File: config.mk
export PLATFORM = asap7
export DESIGN_NAME = cordic_job_arbiter
export DESIGN_NICKNAME = d
export VERILOG_FILES = /design/src/rtl/cordic_job_arbiter.sv
export SDC_FILE = /design/constraint.sdc
export NUM_CORES = 1
export LEC_CHECK = 0
export ABC_AREA = 1
export BUFFER_PORTS_ARGS = -buffer_cell BUFx2_ASAP7_75t_R
export CELL_PAD_IN_SITES_DETAIL_PLACEMENT = 0
export CELL_PAD_IN_SITES_GLOBAL_PLACEMENT = 1
export CORE_MARGIN = 1.5
export CORE_UTILIZATION = 40
export CORNER = TC
export DETAILED_ROUTE_END_ITERATION = 16
export PLACE_DENSITY_LB_ADDON = 0.1
export SLEW_MARGIN = 10
export SYNTH_ARGS = -nofsm -noshare
export SYNTH_HDL_FRONTEND = slang
export SYNTH_SLANG_ARGS = --single-unit
File: constraint.sdc
# times in ps, capacitances in fF
create_clock -name clk -period 1055 [get_ports clk]
set_input_delay 211 -clock clk [delete_from_list [all_inputs] [get_ports clk]]
set_output_delay 211 -clock clk [all_outputs]
set_load 0.5 [all_outputs]
File: src/rtl/cordic_job_arbiter.sv
// cordic_job_arbiter: round-robin arbiter sharing one CORDIC engine among
// NREQ requesters. One job in flight: IDLE -> ISSUE -> WAIT -> RESP -> IDLE.
// Optional watchdog on the WAIT phase enabled by defining CORDIC_ARB_TIMEOUT_EN;
// without it rsp_err is tied low and WAIT lasts until eng_done.
module cordic_job_arbiter #(
  parameter int NREQ    = 4,
  parameter int DW      = 16,
  parameter int TIMEOUT = 40
) (
  input  logic                 clk,
  input  logic                 rst,
  input  logic [NREQ-1:0]      req_valid,
  input  logic [NREQ*DW-1:0]   req_angle,
  output logic [NREQ-1:0]      req_ready,
  output logic                 eng_start,
  output logic [DW-1:0]        eng_angle,
  input  logic                 eng_done,
  input  logic [DW-1:0]        eng_x,
  input  logic [DW-1:0]        eng_y,
  output logic [NREQ-1:0]      rsp_valid,
  input  logic [NREQ-1:0]      rsp_ready,
  output logic [DW-1:0]        rsp_x,
  output logic [DW-1:0]        rsp_y,
  output logic                 rsp_err,
  output logic                 busy
);
  localparam int GW = (NREQ > 1) ? $clog2(NREQ) : 1;

  typedef enum logic [1:0] {S_IDLE, S_ISSUE, S_WAIT, S_RESP} state_t;

  state_t          state_q, state_d;
  logic [GW-1:0]   last_q, last_d;
  logic [GW-1:0]   gnt_q, gnt_d;
  logic [DW-1:0]   angle_q, angle_d;
  logic [DW-1:0]   rx_q, rx_d;
  logic [DW-1:0]   ry_q, ry_d;
  logic [GW-1:0]   arb_idx;
  logic            arb_hit;

`ifdef CORDIC_ARB_TIMEOUT_EN
  localparam int WW = $clog2(TIMEOUT + 1);
  logic [WW-1:0]   wdog_q, wdog_d;
  logic            err_q, err_d;
`else
  // Keeps TIMEOUT referenced in builds without the watchdog.
  logic [31:0]     unused_timeout;
  assign unused_timeout = 32'(TIMEOUT);
`endif

  // Round-robin pick: first valid requester after last_grant, wrapping.
  always_comb begin
    arb_hit = 1'b0;
    arb_idx = '0;
    for (int k = 1; k <= NREQ; k++) begin
      if (!arb_hit && req_valid[(int'(last_q) + k) % NREQ]) begin
        arb_hit = 1'b1;
        arb_idx = GW'((int'(last_q) + k) % NREQ);
      end
    end
  end

  assign req_ready = (state_q == S_IDLE && arb_hit) ? (NREQ'(1) << arb_idx) : '0;
  assign rsp_valid = (state_q == S_RESP) ? (NREQ'(1) << gnt_q) : '0;
  assign eng_start = (state_q == S_ISSUE);
  assign eng_angle = angle_q;
  assign rsp_x     = rx_q;
  assign rsp_y     = ry_q;
  assign busy      = (state_q != S_IDLE);
`ifdef CORDIC_ARB_TIMEOUT_EN
  assign rsp_err   = err_q;
`else
  assign rsp_err   = 1'b0;
`endif

  // Next-state and datapath capture for the single in-flight job.
  always_comb begin
    state_d = state_q;
    last_d  = last_q;
    gnt_d   = gnt_q;
    angle_d = angle_q;
    rx_d    = rx_q;
    ry_d    = ry_q;
`ifdef CORDIC_ARB_TIMEOUT_EN
    wdog_d  = wdog_q;
    err_d   = err_q;
`endif
    case (state_q)
      S_IDLE: begin
        // req_ready is only raised for a valid requester, so a hit is a transfer.
        if (arb_hit) begin
          gnt_d   = arb_idx;
          angle_d = req_angle[int'(arb_idx)*DW +: DW];
          state_d = S_ISSUE;
        end
      end
      S_ISSUE: begin
`ifdef CORDIC_ARB_TIMEOUT_EN
        wdog_d  = '0;
`endif
        state_d = S_WAIT;
      end
      S_WAIT: begin
        // Completion wins over a timeout landing on the same cycle.
        if (eng_done) begin
          rx_d    = eng_x;
          ry_d    = eng_y;
`ifdef CORDIC_ARB_TIMEOUT_EN
          err_d   = 1'b0;
`endif
          state_d = S_RESP;
        end
`ifdef CORDIC_ARB_TIMEOUT_EN
        else if (wdog_q == WW'(TIMEOUT - 1)) begin
          rx_d    = '0;
          ry_d    = '0;
          err_d   = 1'b1;
          state_d = S_RESP;
        end else begin
          wdog_d  = wdog_q + WW'(1);
        end
`endif
      end
      S_RESP: begin
        if (rsp_ready[gnt_q]) begin
          last_d  = gnt_q;
          state_d = S_IDLE;
        end
      end
      default: state_d = S_IDLE;
    endcase
  end

  // State and job registers; reset leaves requester 0 first in line.
  always_ff @(posedge clk) begin
    if (rst) begin
      state_q <= S_IDLE;
      last_q  <= GW'(NREQ - 1);
      gnt_q   <= '0;
      angle_q <= '0;
      rx_q    <= '0;
      ry_q    <= '0;
`ifdef CORDIC_ARB_TIMEOUT_EN
      wdog_q  <= '0;
      err_q   <= 1'b0;
`endif
    end else begin
      state_q <= state_d;
      last_q  <= last_d;
      gnt_q   <= gnt_d;
      angle_q <= angle_d;
      rx_q    <= rx_d;
      ry_q    <= ry_d;
`ifdef CORDIC_ARB_TIMEOUT_EN
      wdog_q  <= wdog_d;
      err_q   <= err_d;
`endif
    end
  end

endmodule
==> impl_results.md, run 1 <==
* Status: completed
* Peak ir drop on the vdd network at 1050 uV
* Hold_buf cts at 0
* Clock sink count at 54
* WL/cell at 1.75 um
* Total vias in the final route at 4,115
* Mean post-synth cell area at 0.110 um^2
* Worst hold path cell count at 2
* Number of buffers on the longest clock path at 2
* Setup repair after global routing missed its margin: no
* Nature of the critical path endpoint: output pin
* Die Wd at 14.4 um
* Clock transition at the registers of the reported paths at 30 ps
* Number of global-route vias before repair at 3,967
* Longest individual stage delay on the worst path at 111 ps
* Slack of the worst reg-to-reg path at 551 ps
* Worst flop-to-flop path endpoint: eng_angle[6]
* Diodes inserted at 0
* Leakage power of the design at 55.6 nW
* Die Footprint at 208 um^2
* Initial core utilization at 0.413
* Cell occurring most often along the worst timing path: NOR2x1_ASAP7_75t_R
* Hold Violations, Final at 0
* Area of the placeable core at 126 um^2
* I/O pin cnt at 166
* Required time of the critical path at 844 ps
* Max-cap viol count at 0
* Critical Path Fanout Max at 25
* Critical path launch point type: input pin
* Hold worst-path end: eng_angle[7]
* Number of distinct library cells after synthesis at 24
* Signal arrival time at the worst endpoint at 537 ps
* Final weighted congestion in routability-driven placement at 0.544
* Critical register-to-register path startpoint: last_q[0]
* Pins over their slew limit at 0
* Final worst clock skew at 4.03 ps
* Portion of the post-synthesis area used by sequential elements at 0.302
* Synthesized flop and latch total at 54
* Largest net degree at the start of global routing at 65
* Syn. warnings at 1
* Layout cell share with drive strength beyond 1 at 0.398
* Global-route wire length before repair at 1950 um
* Number of input and output port buffers inserted at 164
* Router iterations before antenna repair at 3
* Startpoint of the most critical hold path: eng_angle[7]
* Netlist Area Pre-Place at 52.1 um^2
* Worst hold-check slack at 65.5 ps
* Post-layout minimum cycle time at 748 ps
* Final period util at 0.709
* Pwr/cell area at 3200 nW/um^2
* Proportion of register bits with asynchronous set or reset after synthesis at 0
* Layout area overhead at 25.5%
* DRC viols at 0
* Remaining antenna violation count after routing at 0
* Global Route Usage Sum at 0.0717
* Setup Buffers After CTS at 0
* Synthesized instance count at 473
* Sum Neg Setup Slack at 0 ps
* Initial detailed-routing violation count at 62
* Crit path cell chain: BUFx2, NAND2x1, INVx1, NOR2x2, NOR2x1, NOR2x1, AOI21x1, OAI21x1, NAND2x1, NOR2x1, BUFx2
* Total half-perimeter wirelength after legalization and detailed placement at 1000 um
* Number of cells on the worst reg-to-reg path at 11
* Cell at the slowest stage of the critical path: OAI21x1_ASAP7_75t_R
* Highest Clock Rate at 1.34 GHz
* Ratio of routed vias to standard cells at 5.85
* Critical path start-end classification: in -> out
* Level count of the clock H-tree at 2
* Aggregate global routing overflow at 0
* Vert. Die Dim at 14.4 um
* Net total in the final layout at 728
* Clock latency on the worst-skew pair at 59 ps
* CTS root buf: BUFx4_ASAP7_75t_R
* Syn Nets at 580
* Drt total wl at 1230 um
* Worst slew slack as a fraction of its limit at 0.212
* Worst min-delay path class: reg -> reg
* Number of instances resized during post-cts repair at 0
* Transition time at the pin with the least slew margin at 252 ps
* Clock tree from TritonCTS: built
* Floorplan row count at 41
* Final setup violation count at 0
* Clock buffer count from CTS at 5
* Main flop type after synthesis: DFFHQNx1_ASAP7_75t_R
registers in the layout (all words and copies together), names as in the netlist:
signal     cells
eng_angle     16
gnt_q          2
last_q         2
rsp_x         16
rsp_y         16
state_q        2
worst max-delay path by stage:
stage                 startpoint  cells past startpoint  slack [ps]      endpoint
floorplan           req_valid[3]                     11         433  req_ready[1]
global placement    req_valid[3]                     11         305  req_ready[3]
detailed placement  req_valid[3]                     11         302  req_ready[3]
CTS                 req_valid[3]                     11         302  req_ready[3]
global route           last_q[0]                     10         274  req_ready[3]
finish              req_valid[3]                     11         307  req_ready[3]
logic make-up (layout without fill, tap and decap cells):
| kind of cell | count (synthesis) | after routing | share of synthesized area |
|---|---|---|---|
| buf+inv | 135 | 283 | 0.142 |
| compound gates | 132 | 132 | 0.279 |
| flops | 54 | 54 | 0.302 |
| other cells | 1 | 1 | 0.000839 |
| simple gates | 150 | 150 | 0.272 |
| xor+xnor | 1 | 1 | 0.00308 |
layout make-up:
type                    count  area (um^2)
flip-flops and latches     54         15.7
well taps                  82         2.39
tie cells                   1       0.0437
multi-input cells         283         28.9
clock buffers               7         1.39
inverters                 111         4.88
fillers                   798         60.7
repair buffers            165         12.0
placed cells by master, fill, tap and decap left out, types with 11 or more instances in the layout:
cell type,count
AOI21x1_ASAP7_75t_R,38
BUFx2_ASAP7_75t_R,164
AND2x2_ASAP7_75t_R,14
AO21x1_ASAP7_75t_R,23
INVx1_ASAP7_75t_R,110
NOR2x1_ASAP7_75t_R,28
DFFHQNx1_ASAP7_75t_R,54
OA211x2_ASAP7_75t_R,33
NAND2x1_ASAP7_75t_R,80
OA21x2_ASAP7_75t_R,11
OAI21x1_ASAP7_75t_R,27
power by group:
part | total (W) | internal, W | switching [W]
Combinational | 0.0000848 | 0.0000365 | 0.0000482
Clock | 0.0000470 | 0.0000275 | 0.0000195
Sequential | 0.0000778 | 0.0000735 | 0.00000427
worst max-delay path, delay by kind of cell:
family / cells / cell delay, ps
AO/OA/AOI/OAI: 2 / 125
buffers and inverters: 3 / 71
AND/OR/NAND/NOR: 6 / 128
metal layers:
metal | routed length (um) | part of all wire | GRT usage
M3 | 506 | 0.41 | 0.125
M7 | 0 | 0 | 0
M2 | 480 | 0.39 | 0.154
M5 | 111 | 0.090 | 0.0395
M4 | 136 | 0.11 | 0.0374
M6 | 0 | 0 | 0
per-stage QoR:
step	setup WS, ps	area [um^2]	power (W)	utilization	cells
3_5_place_dp	302	64.0	0.000166	0.508	696
5_1_grt	274	65.4	0.000218	0.519	703
6_report	307	65.4	0.000210	0.519	703
3_3_place_gp	305	64.0	0.000166	0.508	696
4_1_cts	302	65.4	0.000212	0.519	703
2_1_floorplan	433	52.1	0.000148	-	473
synth_stat cells, drive strengths merged, types with 2 or more instances:
master    n  area, um^2
OAI21    27        3.15
NAND3     4       0.642
AND2     14        1.22
OR2       2       0.175
BUF      24        2.54
INV     111        4.88
NAND2    86        7.87
AOI21    38        4.43
AND3      6       0.525
DFFHQN   54        15.7
OA21     11        1.12
AO21     23        2.01
OA211    33        3.85
OR3       2       0.175
NOR2     35        3.47
Note: power is estimated with default switching activity, not from simulation.
==> run 2: changes to the inputs <==
--- a/config.mk
+++ b/config.mk
@@ -10,7 +10,7 @@
 export CELL_PAD_IN_SITES_DETAIL_PLACEMENT = 0
 export CELL_PAD_IN_SITES_GLOBAL_PLACEMENT = 1
 export CORE_MARGIN = 1.5
-export CORE_UTILIZATION = 40
+export CORE_UTILIZATION = 33
 export CORNER = TC
 export DETAILED_ROUTE_END_ITERATION = 16
 export PLACE_DENSITY_LB_ADDON = 0.1
==> constraint.sdc (replaced) <==
# times in ps, capacitances in fF
create_clock -name clk -period 635 [get_ports clk]
set_input_delay 127 -clock clk [delete_from_list [all_inputs] [get_ports clk]]
set_output_delay 127 -clock clk [all_outputs]
set_load 0.5 [all_outputs]
==> run 2 against run 1 <==
Total power is 68% higher. Design area is 1.1% higher. Clock power is 71% higher. Sequential power is 66% higher. Register-to-register slack worse by 380 ps. First-iteration DRC count is 29% lower. Critical path type is now reg -> out. Critical path depth is 1 lower.
==> impl_results.md, run 2 (synthesis results as in run 1) <==
* Global Route Usage Sum at 0.0664
* Critical path start-end classification: reg -> out
* Worst min-delay path class: reg -> reg
* Critical register-to-register path startpoint: last_q[0]
* Final period util at 0.917
* Routing usage on M3 at 0.123
* Number of global-route vias before repair at 4,279
* Peak ir drop on the vdd network at 1420 uV
* Crit path cell chain: INVx3, NAND2x1, NAND2x1, NOR2x1, NAND2x1, AND2x2, BUFx3, NAND2x1, NOR2x1, BUFx2
* Post-layout minimum cycle time at 582 ps
* Total vias in the final route at 4,185
* Total half-perimeter wirelength after legalization and detailed placement at 1070 um
* Diodes inserted at 0
* Max-cap viol count at 0
* Die Footprint at 242 um^2
* Number of input and output port buffers inserted at 164
* Hold_buf cts at 0
* Transition time at the pin with the least slew margin at 217 ps
* Clock latency on the worst-skew pair at 61 ps
* Status: completed
* Critical path launch point type: flop
* Most heavily used metal layer in global routing: M2
* Cell occurring most often along the worst timing path: NAND2x1_ASAP7_75t_R
* Filler Cell Count at 904
* Required time of the critical path at 508 ps
* Commonest non-fill, non-tap cell in the layout: BUFx2_ASAP7_75t_R
* Remaining antenna violation count after routing at 0
* Worst flop-to-flop path endpoint: eng_angle[13]
* Routed length on M3 at 566 um
* I/O pin cnt at 166
* Final setup violation count at 0
* Area occupied by multi-input gates at 28.9 um^2
* WL/cell at 1.85 um
* Layout area overhead at 26.9%
* Area of the placeable core at 156 um^2
* Hold worst-path end: eng_angle[10]
* Clock sink count at 54
* Final worst clock skew at 3.76 ps
* Ratio of routed vias to standard cells at 5.83
* Die Wd at 15.6 um
* Worst slew slack as a fraction of its limit at 0.321
* Leakage power of the design at 56.2 nW
* Share of the core filled with cells at 0.425
* Aggregate global routing overflow at 0
* Highest Clock Rate at 1.72 GHz
* Initial core utilization at 0.335
* Clock transition at the registers of the reported paths at 30 ps
* Global-route wire length before repair at 2070 um
* Wire length on M4 at 132 um
* Pins over their slew limit at 0
* Nature of the critical path endpoint: output pin
* Setup repair after global routing missed its margin: no
* Floorplan row count at 46
* Vert. Die Dim at 15.6 um
* Level count of the clock H-tree at 2
* Critical Path Fanout Max at 13
* Sum Neg Setup Slack at 0 ps
* Clock tree from TritonCTS: built
* Sequential cell area in the final layout at 15.7 um^2
* Signal arrival time at the worst endpoint at 455 ps
* Initial detailed-routing violation count at 44
* Worst hold path cell count at 2
* Startpoint of the most critical hold path: eng_angle[10]
* Setup Buffers After CTS at 0
* Cell at the slowest stage of the critical path: DFFHQNx1_ASAP7_75t_R
* GRT M2 Usage at 0.135
* Slack of the worst reg-to-reg path at 171 ps
* Pwr/cell area at 5320 nW/um^2
* Number of cells on the worst reg-to-reg path at 12
* DRC viols at 0
* CTS root buf: BUFx4_ASAP7_75t_R
* Layout cell share with drive strength beyond 1 at 0.403
* Router iterations before antenna repair at 3
* Longest individual stage delay on the worst path at 119 ps
* Number of buffers on the longest clock path at 2
* Drt total wl at 1330 um
* Largest net degree at the start of global routing at 65
* M2 wire length at 506 um
* Clock buffer count from CTS at 5
* Most frequent cells in the layout: BUFx2_ASAP7_75t_R (164), INVx1_ASAP7_75t_R (110), NAND2x1_ASAP7_75t_R (80), DFFHQNx1_ASAP7_75t_R (54), AOI21x1_ASAP7_75t_R (38)
* Net total in the final layout at 733
* Final weighted congestion in routability-driven placement at 0.551
* Hold Violations, Final at 0
* Number of instances resized during post-cts repair at 0
* GRT M4 Usage at 0.0322
## run 2: cell count changes in the layout (fill, tap and decap cells not counted), sizes merged
| cell | delta |
|---|---|
| BUF | +5 |
## run 2: power breakdown
part	switching, W	internal (W)
logic	0.0000809	0.0000618
clock network	0.0000345	0.0000457
registers	0.00000689	0.000122
total	0.000122	0.000230
## run 2: layout make-up
cell class,instances,area share
clock buffers,7,0.0209
inverters,111,0.0739
multi-input cells,283,0.437
flip-flops and latches,54,0.238
well taps,92,0.0406
tie cells,1,0.000661
repair buffers,170,0.189
## run 2: how the worst max path moves through the flow
stage	start	end	slack, ps	depth (start not counted)
after floorplan	req_valid[3]	req_ready[1]	181	11
after global routing	last_q[0]	req_ready[0]	26	10
after detailed placement	req_valid[1]	req_ready[0]	118	10
final	last_q[0]	req_ready[0]	53	10
after CTS	last_q[0]	req_ready[0]	45	10
after global placement	req_valid[1]	req_ready[0]	121	10
## run 2: metal layers
metal / vias to the layer above / part of all wire
M7: - / 0
M6: 0 / 0
M5: 0 / 0.090
M1: 1765 / -
M3: 230 / 0.43
M4: 109 / 0.10
M2: 2081 / 0.38
## run 2: critical path: cells and delay by family (launching register included)
kind	cells	cell delay, ps
DFF	1	119
and+or+nand+nor	7	172
buffers and inverters	3	98
## run 2: stage by stage
step | hold slack (ps) | total power, W | instances | setup WS [ps] | instance area (um^2)
2_1_floorplan | 64.5 | 0.000246 | 473 | 181 | 52.1
3_3_place_gp | 66.0 | 0.000278 | 711 | 121 | 64.7
3_5_place_dp | 67.0 | 0.000279 | 711 | 118 | 64.7
4_1_cts | 67.0 | 0.000357 | 718 | 45.2 | 66.1
5_1_grt | 69.3 | 0.000367 | 718 | 26.3 | 66.1
6_report | 66.6 | 0.000352 | 718 | 52.7 | 66.1
==> run 3: changes to the inputs <==
--- a/config.mk
+++ b/config.mk
@@ -13,7 +13,7 @@
 export CORE_UTILIZATION = 33
 export CORNER = TC
 export DETAILED_ROUTE_END_ITERATION = 16
-export PLACE_DENSITY_LB_ADDON = 0.1
+export PLACE_DENSITY_LB_ADDON = 0.15
 export SLEW_MARGIN = 10
 export SYNTH_ARGS = -nofsm -noshare
 export SYNTH_HDL_FRONTEND = slang
==> run 3 against run 2 <==
Total power decreased by 7.8%. Register-to-register slack improved by 5 ps. Clock skew increased by 0.93 ps. Critical path type unchanged. Critical endpoint unchanged. Largest cell class unchanged. Highest routed layer unchanged.
==> impl_results.md, run 3 (synthesis results as in run 1) <==
* Setup Buffers After CTS at 0
* Pwr/cell area at 4950 nW/um^2
* Ratio of routed vias to standard cells at 5.87
* Clock latency on the worst-skew pair at 61 ps
* M2 wire length at 515 um
* Cell at the slowest stage of the critical path: DFFHQNx1_ASAP7_75t_R
* Number of buffers on the longest clock path at 2
* Wire length on M4 at 123 um
* Largest net degree at the start of global routing at 65
* Clock tree from TritonCTS: built
* Signal arrival time at the worst endpoint at 447 ps
* Sequential cell fraction of total power at 0.398
* Sw power at 0.000122 W
* Peak ir drop on the vdd network at 1080 uV
* Cell occurring most often along the worst timing path: NOR2x1_ASAP7_75t_R
* Floorplan row count at 46
* Delay-heaviest family, CP: buffers and inverters
* Share of the core filled with cells at 0.421
* Layout cell share with drive strength beyond 1 at 0.404
* Most frequent cells in the layout: BUFx2_ASAP7_75t_R (164), INVx1_ASAP7_75t_R (110), NAND2x1_ASAP7_75t_R (80), DFFHQNx1_ASAP7_75t_R (54), AOI21x1_ASAP7_75t_R (38)
* Die Wd at 15.6 um
* Leakage power of the design at 55.1 nW
* Critical register-to-register path startpoint: last_q[0]
* Pins over their slew limit at 0
* Status: completed
* Clock transition at the registers of the reported paths at 32 ps
* Router iterations before antenna repair at 2
* Internal power summed over all cells at 0.000203 W
* Clock sink count at 54
* Worst Path Buf+Inv at 3
* Net switching share of the total power at 0.376
* Aggregate global routing overflow at 0
* Sum Neg Setup Slack at 0 ps
* Setup repair after global routing missed its margin: no
* Layout area overhead at 25.7%
* I/O pin cnt at 166
* Total vias in the final route at 4,217
* Combinational share of power at 0.441
* Critical path launch point type: flop
* Number of global-route vias before repair at 4,137
* Crit path cell chain: BUFx3, NOR2x1, OAI21x1, NAND2x2, NOR2x1, NOR2x1, OAI21x1, BUFx3, NOR2x1, BUFx2
* Number of input and output port buffers inserted at 164
* Startpoint of the most critical setup path: last_q[0]
* Critical path start-end classification: reg -> out
* Commonest non-fill, non-tap cell in the layout: BUFx2_ASAP7_75t_R
* Clock buffer count from CTS at 5
* Hold_buf cts at 0
* Nature of the critical path endpoint: output pin
* Transition time at the pin with the least slew margin at 193 ps
* Vert. Die Dim at 15.6 um
* Final weighted congestion in routability-driven placement at 0.543
* Required time of the critical path at 508 ps
* Final total power at 0.000325 W
* Area of the placeable core at 156 um^2
* Startpoint of the most critical hold path: eng_angle[10]
* Remaining antenna violation count after routing at 0
* Global Route Usage Sum at 0.0670
* DRC viols at 0
* Highest Clock Rate at 1.74 GHz
* Worst min-delay path class: reg -> reg
* Die Footprint at 242 um^2
* Number of instances resized during post-cts repair at 0
* Net total in the final layout at 733
* Initial detailed-routing violation count at 109
* CTS root buf: BUFx4_ASAP7_75t_R
* Worst slew slack as a fraction of its limit at 0.397
* Final worst clock skew at 4.69 ps
* Final period util at 0.905
* Drt total wl at 1330 um
* Global-route wire length before repair at 2090 um
* Longest individual stage delay on the worst path at 114 ps
* Level count of the clock H-tree at 2
* Initial core utilization at 0.335
* Routed length on M3 at 567 um
* Final setup violation count at 0
* Hold Violations, Final at 0
* Post-layout minimum cycle time at 574 ps
* Diodes inserted at 0
* Critical Path Fanout Max at 22
* Max-cap viol count at 0
* Part of the power in the clock network at 0.161
* Total half-perimeter wirelength after legalization and detailed placement at 1080 um
* WL/cell at 1.84 um
==> run 3: cell count changes in the layout (fill, tap and decap cells not counted), sizes merged <==
cell,previous run,this run
BUF,177,176
INV,111,113
==> run 3: worst register-to-register path, stage by stage (launching register included) <==
cell and delay, ps:
DFFHQNx1_ASAP7_75t_R 108, BUFx3_ASAP7_75t_R 52, OAI21x1_ASAP7_75t_R 33, NOR2x2_ASAP7_75t_R 22, NAND2x1_ASAP7_75t_R 20, AND2x2_ASAP7_75t_R 27
BUFx3_ASAP7_75t_R 44, INVx1_ASAP7_75t_R 46, NOR2x2_ASAP7_75t_R 46, OAI21x1_ASAP7_75t_R 25, OAI21x1_ASAP7_75t_R 18, NOR2x1_ASAP7_75t_R 13
==> run 3: final cells by class <==
class | count | area [um^2]
well taps | 92 | 2.68
multi-input cells | 283 | 28.9
clock buffers | 6 | 0.627
fillers | 870 | 90.1
tie cells | 1 | 0.0437
inverters | 111 | 4.88
clock inverters | 2 | 0.146
flip-flops and latches | 54 | 15.7
repair buffers | 170 | 12.5
==> run 3: power by group through the flow <==
stage	registers [W]	clock network [W]	logic, W
4_1_cts	0.000129	0.0000545	0.000145
3_3_place_gp	0.000134	0	0.000144
5_1_grt	0.000130	0.0000576	0.000152
3_5_place_dp	0.000134	0	0.000145
6_report	0.000129	0.0000524	0.000143
2_1_floorplan	0.000132	0	0.000114
==> run 3: final timing paths <==
path	to	cells after the start	slack [ps]
worst max-delay path	req_ready[0]	10	61
worst min-delay path	eng_angle[10]	2	65
worst max register to register	eng_angle[8]	11	176
worst min register to register	eng_angle[10]	2	65
==> run 3: layer usage <==
metal / global-route usage / vias to the layer above / share of wire
M2: 0.138 / 2094 / 0.39
M7: 0 / - / 0
M6: 0 / 0 / 0
M1: - / 1766 / -
M3: 0.123 / 247 / 0.43
M4: 0.0316 / 110 / 0.093
M5: 0.0370 / 0 / 0.090
==> run 3: metrics by stage <==
stage,hold WS (ps),instance area [um^2],std cells,setup slack (ps)
after detailed placement,66.5,64.7,711,115
after global routing,67.3,65.5,719,37.6
final,65.2,65.5,719,60.6
after global placement,66.3,64.7,711,120
after CTS,66.0,65.5,719,57.3
after floorplan,64.5,52.1,473,181
